<file path="config.mk">
export PLATFORM = ihp-sg13g2
export DESIGN_NAME = dest_id_matcher
export DESIGN_NICKNAME = d
export VERILOG_FILES = /design/src/rtl/dest_id_matcher.sv
export SDC_FILE = /design/constraint.sdc
export NUM_CORES = 1
export LEC_CHECK = 0
export ABC_AREA = 1
export BUFFER_PORTS_ARGS = -buffer_cell sg13g2_buf_1
export CAP_MARGIN = 20
export CORE_ASPECT_RATIO = 0.5
export CORE_MARGIN = 22
export CORE_UTILIZATION = 53
export DETAILED_ROUTE_END_ITERATION = 16
export PLACE_DENSITY = 0.75
export SLEW_MARGIN = 20
export SYNTH_ARGS = -nofsm -noshare
export SYNTH_HDL_FRONTEND = slang
export SYNTH_SLANG_ARGS = --single-unit
</file>
<file path="constraint.sdc">
create_clock -name clock -period 2.1 [get_ports clock]
set_input_delay 0.105 -clock clock [delete_from_list [all_inputs] [get_ports clock]]
set_output_delay 0.105 -clock clock [all_outputs]
set_load 0.02 [all_outputs]
</file>
<file path="src/rtl/dest_id_matcher.sv">
// -----------------------------------------------------------------------------
// dest_id_matcher
//
// Decides whether a received packet is addressed to this node. A packet is
// accepted when its destination ID equals the node's own ID, the broadcast ID
// (optional), or any valid entry of a small programmable alias (group) table.
// The result is produced under an en/start/done handshake.
//
// Build option:
//   DEST_BROADCAST_EN  - when defined, a destination equal to BROADCAST_ID is
//                        accepted with matchType 11. When undefined there is
//                        no broadcast comparator; BROADCAST_ID is an ordinary
//                        ID and matchType never reads 11.
//
// Ports:
//   clock          system clock, rising edge
//   rst            synchronous active-high reset
//   en             block enable; low aborts any operation and ignores start
//   start          launch one match (accepted in IDLE or DONE)
//   MY_NODE_ID     node's own ID, latched at start
//   destinationID  packet destination, latched at start
//   tbl_we         alias table write strobe (dropped while busy)
//   tbl_addr       alias entry index (writes beyond NUM_ALIAS-1 ignored)
//   tbl_data       alias ID to store
//   tbl_valid      valid bit stored with the entry; 0 deletes the entry
//   iamDestination packet accepted (qualified by done)
//   matchType      00 none, 01 self, 10 alias, 11 broadcast
//   matchIndex     alias index hit; 0 unless matchType is 10
//   busy           high while CHECK or SCAN is in progress
//   done           result valid; held until next start, en low or rst
// -----------------------------------------------------------------------------
module dest_id_matcher #(
   parameter int                    WORD_WIDTH   = 16,
   parameter int                    NUM_ALIAS    = 4,
   parameter int                    IDX_WIDTH    = 2,
   parameter logic [WORD_WIDTH-1:0] BROADCAST_ID = 16'hFFFF
) (
   input  logic                  clock,
   input  logic                  rst,
   input  logic                  en,
   input  logic                  start,
   input  logic [WORD_WIDTH-1:0] MY_NODE_ID,
   input  logic [WORD_WIDTH-1:0] destinationID,
   input  logic                  tbl_we,
   input  logic [IDX_WIDTH-1:0]  tbl_addr,
   input  logic [WORD_WIDTH-1:0] tbl_data,
   input  logic                  tbl_valid,
   output logic                  iamDestination,
   output logic [1:0]            matchType,
   output logic [IDX_WIDTH-1:0]  matchIndex,
   output logic                  busy,
   output logic                  done
);

   // The table storage is sized to the full index space so that any
   // tbl_addr value is a legal array index; entries at or above NUM_ALIAS
   // are never written and never scanned.
   localparam int DEPTH = 1 << IDX_WIDTH;

   localparam logic [1:0] MT_NONE  = 2'b00;
   localparam logic [1:0] MT_SELF  = 2'b01;
   localparam logic [1:0] MT_ALIAS = 2'b10;
`ifdef DEST_BROADCAST_EN
   localparam logic [1:0] MT_BCAST = 2'b11;
`endif

   typedef enum logic [1:0] {
      ST_IDLE,
      ST_CHECK,
      ST_SCAN,
      ST_DONE
   } state_t;

   state_t                  state_reg,  state_next;
   logic [WORD_WIDTH-1:0]   my_id_reg,  my_id_next;
   logic [WORD_WIDTH-1:0]   dest_reg,   dest_next;
   logic [IDX_WIDTH-1:0]    idx_reg,    idx_next;
   logic [1:0]              type_reg,   type_next;
   logic [IDX_WIDTH-1:0]    index_reg,  index_next;

   // Alias table: data in an inferred RAM with registered read, valid bits
   // in flops so that reset can clear them in one cycle.
   logic [WORD_WIDTH-1:0]   alias_mem [DEPTH];
   logic [WORD_WIDTH-1:0]   alias_rd_reg;
   logic [DEPTH-1:0]        valid_reg;
   logic [DEPTH-1:0]        valid_next;

   logic                    wr_en;
   logic                    is_last;
   logic                    alias_hit;

   // -------------------------------------------------------------------------
   // Status outputs derived from the state register
   // -------------------------------------------------------------------------
   assign busy           = (state_reg == ST_CHECK) || (state_reg == ST_SCAN);
   assign done           = (state_reg == ST_DONE);
   assign iamDestination = done && (type_reg != MT_NONE);
   assign matchType      = type_reg;
   assign matchIndex     = index_reg;

   // Table writes are only honoured while no match is in flight, so a scan
   // always sees a stable table. A write on the launch edge still commits
   // because the FSM is not yet busy on that edge.
   assign wr_en = tbl_we && !busy && (int'(tbl_addr) < NUM_ALIAS);

   // -------------------------------------------------------------------------
   // Valid bits: one next-value mux per entry
   // -------------------------------------------------------------------------
   for (genvar gi = 0; gi < DEPTH; gi++) begin : g_valid
      assign valid_next[gi] = (wr_en && (tbl_addr == IDX_WIDTH'(gi))) ? tbl_valid
                                                                      : valid_reg[gi];
   end

   always_ff @(posedge clock) begin
      if (rst) begin
         valid_reg <= '0;
      end else begin
         valid_reg <= valid_next;
      end
   end

   // -------------------------------------------------------------------------
   // Alias data RAM. The read address is idx_next, so the entry that SCAN
   // examines in a given cycle was fetched on the previous edge: entering
   // SCAN from CHECK prefetches entry 0, and each increment prefetches the
   // following entry.
   // -------------------------------------------------------------------------
   always_ff @(posedge clock) begin
      if (wr_en) begin
         alias_mem[tbl_addr] <= tbl_data;
      end
      alias_rd_reg <= alias_mem[idx_next];
   end

   assign is_last   = (int'(idx_reg) == NUM_ALIAS - 1);
   assign alias_hit = valid_reg[idx_reg] && (alias_rd_reg == dest_reg);

   // -------------------------------------------------------------------------
   // State register
   // -------------------------------------------------------------------------
   always_ff @(posedge clock) begin
      if (rst) begin
         state_reg <= ST_IDLE;
         my_id_reg <= '0;
         dest_reg  <= '0;
         idx_reg   <= '0;
         type_reg  <= MT_NONE;
         index_reg <= '0;
      end else begin
         state_reg <= state_next;
         my_id_reg <= my_id_next;
         dest_reg  <= dest_next;
         idx_reg   <= idx_next;
         type_reg  <= type_next;
         index_reg <= index_next;
      end
   end

   // -------------------------------------------------------------------------
   // Next-state logic
   // -------------------------------------------------------------------------
   always_comb begin
      state_next = state_reg;
      my_id_next = my_id_reg;
      dest_next  = dest_reg;
      idx_next   = idx_reg;
      type_next  = type_reg;
      index_next = index_reg;

      case (state_reg)
         ST_IDLE: begin
            if (en && start) begin
               my_id_next = MY_NODE_ID;
               dest_next  = destinationID;
               idx_next   = '0;
               type_next  = MT_NONE;
               index_next = '0;
               state_next = ST_CHECK;
            end
         end

         ST_CHECK: begin
            if (!en) begin
               // Abort: nothing of the partial result is kept.
               idx_next   = '0;
               type_next  = MT_NONE;
               index_next = '0;
               state_next = ST_IDLE;
            end else if (dest_reg == my_id_reg) begin
               type_next  = MT_SELF;
               state_next = ST_DONE;
            end
`ifdef DEST_BROADCAST_EN
            else if (dest_reg == BROADCAST_ID) begin
               type_next  = MT_BCAST;
               state_next = ST_DONE;
            end
`endif
            else begin
               idx_next   = '0;
               state_next = ST_SCAN;
            end
         end

         ST_SCAN: begin
            if (!en) begin
               idx_next   = '0;
               type_next  = MT_NONE;
               index_next = '0;
               state_next = ST_IDLE;
            end else if (alias_hit) begin
               // Scanning upward from 0 makes the lowest matching index win.
               type_next  = MT_ALIAS;
               index_next = idx_reg;
               state_next = ST_DONE;
            end else if (is_last) begin
               type_next  = MT_NONE;
               state_next = ST_DONE;
            end else begin
               idx_next = idx_reg + IDX_WIDTH'(1);
            end
         end

         ST_DONE: begin
            if (!en) begin
               idx_next   = '0;
               type_next  = MT_NONE;
               index_next = '0;
               state_next = ST_IDLE;
            end else if (start) begin
               // Back-to-back relaunch without passing through IDLE.
               my_id_next = MY_NODE_ID;
               dest_next  = destinationID;
               idx_next   = '0;
               type_next  = MT_NONE;
               index_next = '0;
               state_next = ST_CHECK;
            end
         end

         default: begin
            state_next = ST_IDLE;
         end
      endcase
   end

`ifndef DEST_BROADCAST_EN
   // Without the broadcast comparator the parameter has no function; this
   // keeps it referenced.
   logic unused_bcast;
   assign unused_bcast = ^BROADCAST_ID;
`endif

endmodule

</file>
Word-level counts from Yosys, hierarchy flattened
Memory sizes are Yosys's and may differ from the RTL's. A register that Yosys moved wholly into a read port is not among the register bits.
Index checks and enable logic that the tools add are counted.
Cells by class
  add/subtract/negate cells: 1
  $lt $le $gt $ge: 1
  equality and inequality tests: 17
  muxes and demuxes: 43
  reductions and logical operators: 18
Operator list (number)
  16-bit two-way mux: 6
  16-bit case mux with 2 select lines: 2
  2-bit two-way mux: 26
  16-bit == test: 2
  2-bit case mux with 4 select lines: 4
  4-bit AND reduction: 3
  2-bit == test, second input constant: 4
  1-bit logical AND: 8
  2-bit != test, second input constant: 4
  2-bit by 1-bit == test with 1-bit output, second input constant: 3
  3-bit != test, second input constant: 2
  2-bit logical NOT: 2
  1-bit two-way mux: 4
  4-bit != test, second input constant: 1
  2-bit nonzero test: 2
  2-bit by 3-bit less-than comparator with 1-bit output, second input constant: 1
  3-bit by 2-bit != test with 1-bit output, second input constant: 1
  3-bit AND reduction: 1
  2-bit by 1-bit adder with 2-bit output, second input constant: 1
  1-bit binary-select mux with 2-bit select: 1
  1-bit logical NOT: 1
  1-bit logical OR: 1
Storage, ports and cells
  flip-flop bits (word level): 44
  memory bits (writable): 64
  input bits: 56
  output and inout port bits: 7
  word-level logic and storage cells: 91
  memories kept: 1
Memory list
  alias_mem: words 4, width 16, read ports 1, clocked after Yosys merged registers in 1, wr ports 1, line 83  | logic [WORD_WIDTH-1:0] alias_mem [DEPTH];

Longest topological paths before layout
Gate-level depths: netlist (run 1).
  word-level depth: 6
  depth in mapped cells: 15
  mapped depth without buffers: 13

Least setup slack after synthesis (run 1)
No wires, ideal clock.
  kind: reg2reg
  from: register dest_reg[2]
  to: register alias_rd_reg[10] (read register of alias_mem)
  library setup time: 0.118 ns
  arrival: 1.135 ns
  slack: 0.847 ns
  stages on the path, launching flop included: 16
  path buffers: 2
  period minus slack after synthesis: 1.253 ns
  path through: dfrbpq_1 > xnor2_1 > nand2_1 > nor2_2 > nand2_2 > nor2b_2 > nand2_2 > nand2_2 > nand2_2 > nand2_2 > buf_8 > nand2_2 > buf_8 > nand2_2 > nand3_1 > nand2_1
Between the ends
  cells in the longest elaborated chain, start to end: 5
  elaborated cells on any way between the ends: 8
  those cells by class: eq/ne: 2; mux: 5; reduce/logical: 1
RTL lines
  start, declared: line 76  | logic [WORD_WIDTH-1:0] dest_reg, dest_next;
  start signal, assigned: line 152  | dest_reg <= dest_next;
  16-bit == test: line 136  | assign alias_hit = valid_reg[idx_reg] && (alias_rd_reg == dest_reg);
  1-bit logical AND: line 136
  2-bit two-way mux: line 211  | end else if (alias_hit) begin
  2-bit two-way mux: line 206  | if (!en) begin
  2-bit case mux with 4 select lines (*): line 170  | case (state_reg)
  end, declared: line 84  | logic [WORD_WIDTH-1:0] alias_rd_reg;
Every way passes the cells marked *; elsewhere a longest branch is shown, timed or not.
A chain may end at the register's enable or synchronous reset.

Worst setup path in the final report (run 1)
  from: register dest_reg[1]
  to: register alias_rd_reg[3] (read register of alias_mem)
Same word-level chain as after synthesis.

==> flow_metrics.tcl, run 1 <==
set metrics [dict create \
    die_w_um 249 \
    synth-simple-area-share_pct 18.7 \
    final_area_sq_um 14700 \
    cts_tree "built" \
    vias 5119 \
    status "finished with violations" \
    ctsResizeCount 0 \
    hold_class "input port to flop" \
    synth_warnings 1 \
    well_tap_count 0 \
    cts-root-buf "buf_8" \
    antenna_found_initial 0 \
    maxCapViolCount 0 \
    dp_cells 875 \
    slowest_delay_ns 0.23 \
    port_buffers 62 \
    finalNonFillerCells 978 \
    finalSetupViolCount 0 \
    hpwl_um 15700 \
    ys_seq_area_share_pct 54.7 \
    numCtsBuffers 49 \
    synth.avg_cell_area_sq_um 16.3 \
    holdBufCountCts 50 \
    critical_path_arrival_ns 2.03 \
    dr.pass1.iters 5 \
    metal4WireLength_um 608 \
    grt_pass1_wl_um 34500 \
    num_rows 26 \
    placed_cell_area_sq_um 12400 \
    clock_path_buffers 3 \
    finalPower_mw 9.56 \
    setup_tns_ns 0 \
    initial_utilization_pct 55.2 \
    hold_ws_ns 0.0538 \
    area.growth.synth_to_final_pct 32.8 \
    final_nets 1032 \
    synth.largest_area_cell "dfrbpq_1" \
    ys_seq_elements 124 \
    slew_viol_final 0 \
    synth_comb_area_leader "simple AND/OR/NAND/NOR gates" \
    synthCells 680 \
    vdd_drop_max_mv 11.8 \
    hold_viol_final 0 \
    min_period_ns 1.79 \
    drv_fanout 1 \
    path_class "flop to flop" \
    via_per_inst 5.23 \
    syn-cell-area_sq_um 11100 \
    wl_metal2_um 12000 \
    p_leak_nw 445 \
    io_pins 63 \
    grt_setup_unrepaired "false" \
    path_cells "xnor2_1, nand2_1, nor3_1, nand2_1, nor2_2, nand2_2, nand2_2, nand2_1, nand2_2, buf_2, buf_2, nand2_2, nand3_1, nand2_1" \
    wl_um 22100 \
    die-area_sq_um 36400 \
    critPathMaxFanout 8 \
    core_area_sq_um 20100 \
    largest_reg_flops 64 \
    cp-start-kind "flop" \
    synth_cell_types 28 \
    cts_setup_buffers 0 \
    powerDensity_nw_per_um2 649 \
    htree_levels 5 \
    clk_pin_slew_ns 0.02 \
    violations "max-fanout violations" \
    netlist_top_cells_area "dfrbpq_1, o21ai_1, nand2_1, nand3_1, inv_1" \
    required_ns 2.34 \
    synth-xor-area-share_pct 3.92 \
    route.metal3.wl_um 9570 \
    synth_top_cell_area_share_pct 54.7 \
    gp_congestion 0.486 \
    drt_iter0_markers 322 \
    min_period_over_period_pct 85.2 \
    ant_nets 0 \
    grt_start_max_net_pins 17 \
    endpoint_kind "flop" \
    grt-ovfl-total 0 \
    skew_ns 0.00750 \
    clock-sinks 124 \
    synth_compound_area_share_pct 11.2 \
    grtUsageTotal_pct 8.21 \
    regMostFlops "alias_mem" \
    layout-drive-gt1-share_pct 10.8 \
    maxUsedRoutingLayer "Metal5" \
    r2r_slack_ns 0.31 \
    fmax_mhz 559 \
    n_antenna_cell 0 \
    relSlewSlack_pct 80.9 \
    insertion_delay_ns 0.37 \
    die_h_um 146 \
    route.detailed.wl_per_inst_um 22.6 \
    synth_mux_area_share_pct 2.62 \
    drc 0 \
    worst_pin_slew_ns 0.478 \
    slowest_stage "dfrbpq_1" \
    first_global_vias 5269 \
]
[area by class of cell]
type	count	area, sq um
clock buffer	49	1500
clock inverter	4	21.8
fill	878	5360
inverter	98	546
multi-input combinational	416	4040
sequential	124	6070
tie	124	900
timing repair buffer	163	1650
[final timing paths]
| kind | from | endpoint | cells past startpoint |
|---|---|---|---|
| worst max-delay path | dest_reg[1] | alias_rd_reg[3] | 14 |
| worst min-delay path | tbl_addr[0] | valid_reg[2] | 3 |
| worst max register to register | dest_reg[1] | alias_rd_reg[3] | 14 |
| worst min register to register | matchIndex[1] | matchIndex[1] | 2 |
[power breakdown]
group	internal [mW]	total, mW	switching (mW)
clock	2.26	3.17	0.914
sequential	4.43	4.69	0.265
combinational	0.784	1.70	0.913
total	7.47	9.56	2.09
[placed cells by master (no fill, tap or decap)]
cell and instances:
nand2b_2 15, nor2_2 5, a221oi_1 2, xor2_1 4
nor3_1 2, inv_2 4, a21oi_1 43, nor2_1 20
xnor2_1 26, a22oi_1 2, o21ai_1 88, or3_1 1
inv_1 97, mux2_1 16, nand2_2 24, dfrbpq_1 124
inv_4 1, nand2b_1 3, tiehi 124, nand3b_1 1
buf_1 106, buf_2 7, nor2b_2 1, buf_8 33
dlygate4sd3_1 50, buf_16 16, nand3_1 70, nor2b_1 2
nand2_1 91
[worst max-delay path, delay by kind of cell (launching register included)]
kind / cells / cell delay [ns]
buffers and inverters: 2 / 0.36
and+or+nand+nor: 11 / 0.97
DFF: 1 / 0.23
xor gates and xnor gates: 1 / 0.11
[cell usage after synthesis]
cell type    n
dfrbpq_1   124
inv_1       93
nand2_1     91
o21ai_1     88
nand3_1     70
a21oi_1     43
xnor2_1     26
nand2_2     24
nor2_1      20
buf_2       17
buf_1       16
mux2_1      16
nand2b_2    15
buf_8        5
nor2_2       5
inv_2        4
xor2_1       4
buf_4        3
nand2b_1     3
a221oi_1     2
a22oi_1      2
nor2b_1      2
nor3_1       2
inv_4        1
nand3b_1     1
nor2b_2      1
or3_1        1
tiehi        1
[per-layer routing]
layer   up-vias  track usage [%]
Metal5        -                0
Metal4        2           0.0364
Metal3      131             13.0
Metal2     2246             20.6
Metal1     2740                -
[metrics by stage]
stage               util, %  setup WS, ns
global route           73.3         0.151
finish                 73.3         0.311
detailed placement     61.7         0.343
floorplan                 -         0.847
CTS                    73.3         0.313
global placement       61.7         0.427
[logic make-up after synthesis]
group | Yosys count
compound gates | 135
buf+inv | 139
xor+xnor | 30
mux | 16
other cells | 1
simple gates | 235
flops | 124
Power figures use the tool's default switching activity.
==> inputs of run 2 (changes only) <==
Settings changed: REMOVE_ABC_BUFFERS set to 1.
Clock period 2.1 ns to 2.3 ns, I/O delays scaled along.
==> run 2 against run 1 <==
Against the previous run:
- the run still ends with max-fanout violations unresolved
- via count shrank 0.92%
- wire length shrank 2.0%
- hold slack lost 0.041 ns
- cell count shrank 0.82%
- maximum frequency grew 3.4%
- highest routed layer is now Metal4
- setup slack gained 0.26 ns
- total power shrank 9.1%
==> flow_metrics.tcl, run 2 (same netlist as run 1, synthesis figures left out) <==
set metrics [dict create \
    r2r_cells 14 \
    largest_reg_flops 64 \
    powerDensity_nw_per_um2 594 \
    regMostFlops "alias_mem" \
    grt_setup_unrepaired "false" \
    final_nets 1024 \
    critical_path_arrival_ns 1.97 \
    placed_cell_area_sq_um 12400 \
    die_w_um 249 \
    grt-ovfl-total 0 \
    htree_levels 5 \
    clock-sinks 124 \
    core_area_sq_um 20100 \
    dp_cells 871 \
    layout-drive-gt1-share_pct 10.7 \
    dr.pass1.iters 5 \
    cts-root-buf "buf_8" \
    drt_iter0_markers 293 \
    cts_tree "built" \
    endpoint_kind "flop" \
    hold_start "destinationID[12]" \
    cp-start-kind "flop" \
    numCtsBuffers 49 \
    r2r_slack_ns 0.57 \
    hpwl_um 15800 \
    holdPathEnd "dest_reg[12]" \
    grt_pass1_wl_um 34200 \
    n_antenna_cell 0 \
    gp_congestion 0.481 \
    insertion_delay_ns 0.36 \
    r2r_start "dest_reg[6]" \
    layout_common_cells "dfrbpq_1, tiehi, buf_1, inv_1, nand2_1" \
    initial_utilization_pct 55.2 \
    min_period_over_period_pct 75.3 \
    hold_viol_final 0 \
    worst_pin_slew_ns 0.516 \
    vdd_drop_max_mv 17.5 \
    critPathMaxFanout 8 \
    min_period_ns 1.73 \
    grt_start_max_net_pins 17 \
    p_leak_nw 452 \
    area.growth.synth_to_final_pct 31.9 \
    required_ns 2.54 \
    first_global_vias 5284 \
    die-area_sq_um 36400 \
    die_h_um 146 \
    final_area_sq_um 14600 \
    route.detailed.wl_per_inst_um 22.4 \
    finalPower_mw 8.70 \
    finalSetupViolCount 0 \
    num_rows 26 \
    ant_nets 0 \
    clock_path_buffers 3 \
    register_area_sq_um 6070 \
    final_util_pct 72.9 \
    finalNonFillerCells 970 \
    hold_ws_ns 0.0132 \
    pre_cts_slack_ns 0.604 \
    maxCapViolCount 0 \
    io_pins 63 \
    grtUsageTotal_pct 8.05 \
    clk_pin_slew_ns 0.02 \
    well_tap_count 0 \
    slew_viol_final 0 \
    violations "max-fanout violations" \
    setup_tns_ns 0 \
    vias 5072 \
    status "finished with violations" \
    via_per_inst 5.23 \
    multi_input_area_sq_um 4040 \
    fmax_mhz 578 \
    hold_class "input port to flop" \
    ctsResizeCount 0 \
    fillCellCount 871 \
    cts_setup_buffers 0 \
    skew_ns 0.00534 \
    relSlewSlack_pct 79.4 \
    timing.rr.end "alias_rd_reg[9]" \
    path_class "flop to flop" \
    whs_path_depth 3 \
    port_buffers 62 \
    layout_setup_ws_ns 0.569 \
    drc 0 \
    wl_um 21700 \
    drv_fanout 1 \
    antenna_found_initial 0 \
]
[run 2: power breakdown]
group,internal [mW],switching [mW]
Combinational,0.709,0.832
Clock,2.06,0.806
Sequential,4.04,0.243
Total,6.81,1.88
[run 2: timing repair]
item | in CTS | in global routing
endpoints found under the setup margin | 0 | 0
hold buffers | 46 | 0
endpoints found under the hold margin | 85 | 0
[run 2: layout make-up]
type | instances | area share (%)
timing repair buffer | 155 | 10.6
multi-input combinational | 416 | 27.6
tie | 124 | 6.15
clock inverter | 4 | 0.149
inverter | 98 | 3.73
clock buffer | 49 | 10.3
sequential | 124 | 41.5
[run 2: worst max path at each step]
stage	slack, ns	from	to
2_1_floorplan	0.32	dest_reg[1]	alias_rd_reg[0]
3_3_place_gp	0.65	state_reg[1]	alias_mem[1][3]
3_5_place_dp	0.60	state_reg[1]	alias_mem[1][2]
4_1_cts	0.56	dest_reg[6]	alias_rd_reg[9]
5_1_grt	0.39	dest_reg[6]	alias_rd_reg[2]
6_report	0.57	dest_reg[6]	alias_rd_reg[9]
[run 2: critical path, stage by stage, from the launching register on]
cell	delay, ns
dfrbpq_1	0.21
xnor2_1	0.11
nand2_1	0.09
nor2_1	0.08
nand2_1	0.10
nor2_2	0.08
nand2_2	0.09
nand2_2	0.05
nand2_1	0.07
buf_1	0.16
buf_1	0.15
buf_1	0.17
nand3_1	0.09
nand3_1	0.10
nand2_1	0.06
[run 2: routing by layer]
metal / routed length (um) / GRT usage, % / vias up
Metal1: - / - / 2732
Metal2: 11900 / 20.4 / 2226
Metal3: 9200 / 12.6 / 114
Metal4: 612 / 0.0364 / 0
Metal5: 0 / 0 / -
==> inputs of run 3 (changes only) <==
Clock period 2.3 ns to 1.6 ns, I/O delays scaled along.
==> run 3 against run 2 <==
Against the previous run:
- the flow still finishes with violations (max-fanout violations)
- maximum frequency up 15%
- die area unchanged
- register-to-register slack worse by 0.48 ns
- clock skew up 0.0023 ns
- via count up 1.6%
- total power up 46%
- clock-buffer cell count unchanged
- global-route usage up 0.28 points
- clock power up 45%
- largest cell class unchanged
==> flow_metrics.tcl, run 3 (same netlist as run 1, synthesis figures left out) <==
set metrics [dict create \
    status "finished with violations" \
    violations "max-fanout violations" \
    initial_utilization_pct 55.2 \
    placed_cell_area_sq_um 12500 \
    r2r_slack_ns 0.09 \
    cp-endpoint "alias_rd_reg[3]" \
    critical_path_arrival_ns 1.75 \
    r2r_start "dest_reg[9]" \
    well_tap_count 0 \
    finalNonFillerCells 985 \
    drc 0 \
    maxCapViolCount 0 \
    endpoint_kind "flop" \
    relSlewSlack_pct 88.9 \
    vdd_drop_max_mv 11.9 \
    worst_pin_slew_ns 0.279 \
    die_w_um 249 \
    cts-root-buf "buf_8" \
    ant_nets 0 \
    hold_viol_final 0 \
    p_leak_nw 446 \
    min_period_ns 1.51 \
    grt_pass1_wl_um 35200 \
    insertion_delay_ns 0.36 \
    cp-start-kind "flop" \
    gp_congestion 0.480 \
    min_period_over_period_pct 94.5 \
    dr.pass1.iters 4 \
    wl_metal2_um 12000 \
    clock_path_buffers 3 \
    timing.rr.end "alias_rd_reg[3]" \
    metal4WireLength_um 488 \
    required_ns 1.84 \
    finalSetupViolCount 0 \
    pre_cts_slack_ns 0.0190 \
    port_buffers 62 \
    skew_ns 0.00762 \
    area.growth.synth_to_final_pct 34.9 \
    route.metal3.wl_um 10000 \
    clock-sinks 124 \
    final_area_sq_um 15000 \
    regMostFlops "alias_mem" \
    clk_pin_slew_ns 0.02 \
    vias 5153 \
    critPathMaxFanout 8 \
    slew_viol_final 0 \
    finalPower_mw 12.7 \
    hold_class "input port to flop" \
    grt_start_max_net_pins 17 \
    r2r_cells 15 \
    io_pins 63 \
    grt-ovfl-total 0 \
    htree_levels 5 \
    drv_fanout 1 \
    whs_path_depth 4 \
    core_area_sq_um 20100 \
    layout-drive-gt1-share_pct 13.6 \
    powerDensity_nw_per_um2 846 \
    largest_reg_flops 64 \
    numCtsBuffers 49 \
    crit_path_start "dest_reg[9]" \
    die-area_sq_um 36400 \
    fmax_mhz 662 \
    dp_cells 879 \
    first_global_vias 5378 \
    final_nets 1039 \
    cts_tree "built" \
    hpwl_um 16000 \
    drt_iter0_markers 305 \
    wl_um 22500 \
    grtUsageTotal_pct 8.33 \
    die_h_um 146 \
    antenna_found_initial 0 \
    path_class "flop to flop" \
    layout_setup_ws_ns 0.0888 \
    via_per_inst 5.23 \
    route.detailed.wl_per_inst_um 22.9 \
    final_common_cell "tiehi" \
    n_antenna_cell 0 \
    num_rows 26 \
    layout_common_cells "tiehi, dfrbpq_1, inv_1, buf_1, o21ai_1" \
]
-- run 3: worst min-delay path by stage --
stage | slack, ns | startpoint | end
2_1_floorplan | 0.13 | rst | idx_reg[0]
3_3_place_gp | 0.28 | MY_NODE_ID[2] | my_id_reg[2]
3_5_place_dp | 0.29 | tbl_data[10] | alias_mem[2][10]
4_1_cts | 0.02 | tbl_we | valid_reg[2]
5_1_grt | 0.07 | tbl_we | valid_reg[2]
6_report | 0.05 | tbl_we | valid_reg[2]
-- run 3: metal layers --
metal	vias up	GRT usage [%]	part of all wire, %
Metal5	-	0	0
Metal4	0	0	2.2
Metal3	108	13.6	45
Metal2	2283	20.5	53
Metal1	2762	-	-
-- run 3: cell type report --
| class | count | area, sq um |
|---|---|---|
| Clock buffer | 49 | 1500 |
| Clock inverter | 4 | 21.8 |
| Fill cell | 824 | 5120 |
| Inverter | 98 | 546 |
| Multi-Input combinational cell | 416 | 4060 |
| Sequential cell | 124 | 6080 |
| Tie cell | 124 | 900 |
| Timing Repair Buffer | 170 | 1860 |
-- run 3: critical path: stages (launching register included) --
cell and delay, ns:
dfrbpq_1 0.21, xnor2_1 0.14, nand2_1 0.09, nor2_2 0.07, nand2_2 0.06, nor2b_2 0.07
nand2_2 0.07, nand2_2 0.06, nand2_2 0.06, nand2_2 0.07, nand2_2 0.08, buf_4 0.12
buf_8 0.10, nand2_2 0.03, nand3_1 0.08, nand2_1 0.05
-- run 3: where the power goes --
| group | switching [mW] | total [mW] | internal [mW] |
|---|---|---|---|
| sequential | 0.346 | 6.16 | 5.82 |
| clock | 1.18 | 4.15 | 2.96 |
| combinational | 1.27 | 2.36 | 1.09 |
-- run 3: per-stage QoR --
| step | hold slack, ns | utilization (%) | TNS (ns) |
|---|---|---|---|
| after global routing | 0.0664 | 74.5 | -0.102 |
| final | 0.0500 | 74.5 | 0 |
| after global placement | 0.284 | 62.4 | 0 |
| after floorplan | 0.133 | - | -9.79 |
| after detailed placement | 0.287 | 62.4 | 0 |
| after CTS | 0.0228 | 74.1 | 0 |
-- run 3: repair_timing --
item,4_1_cts,5_1_grt
setup buffers,0,2
endpoints found under the hold margin,107,0
pin swaps,0,5
endpoints found under the setup margin,1,16
hold buffers,51,0
resized for setup,1,16
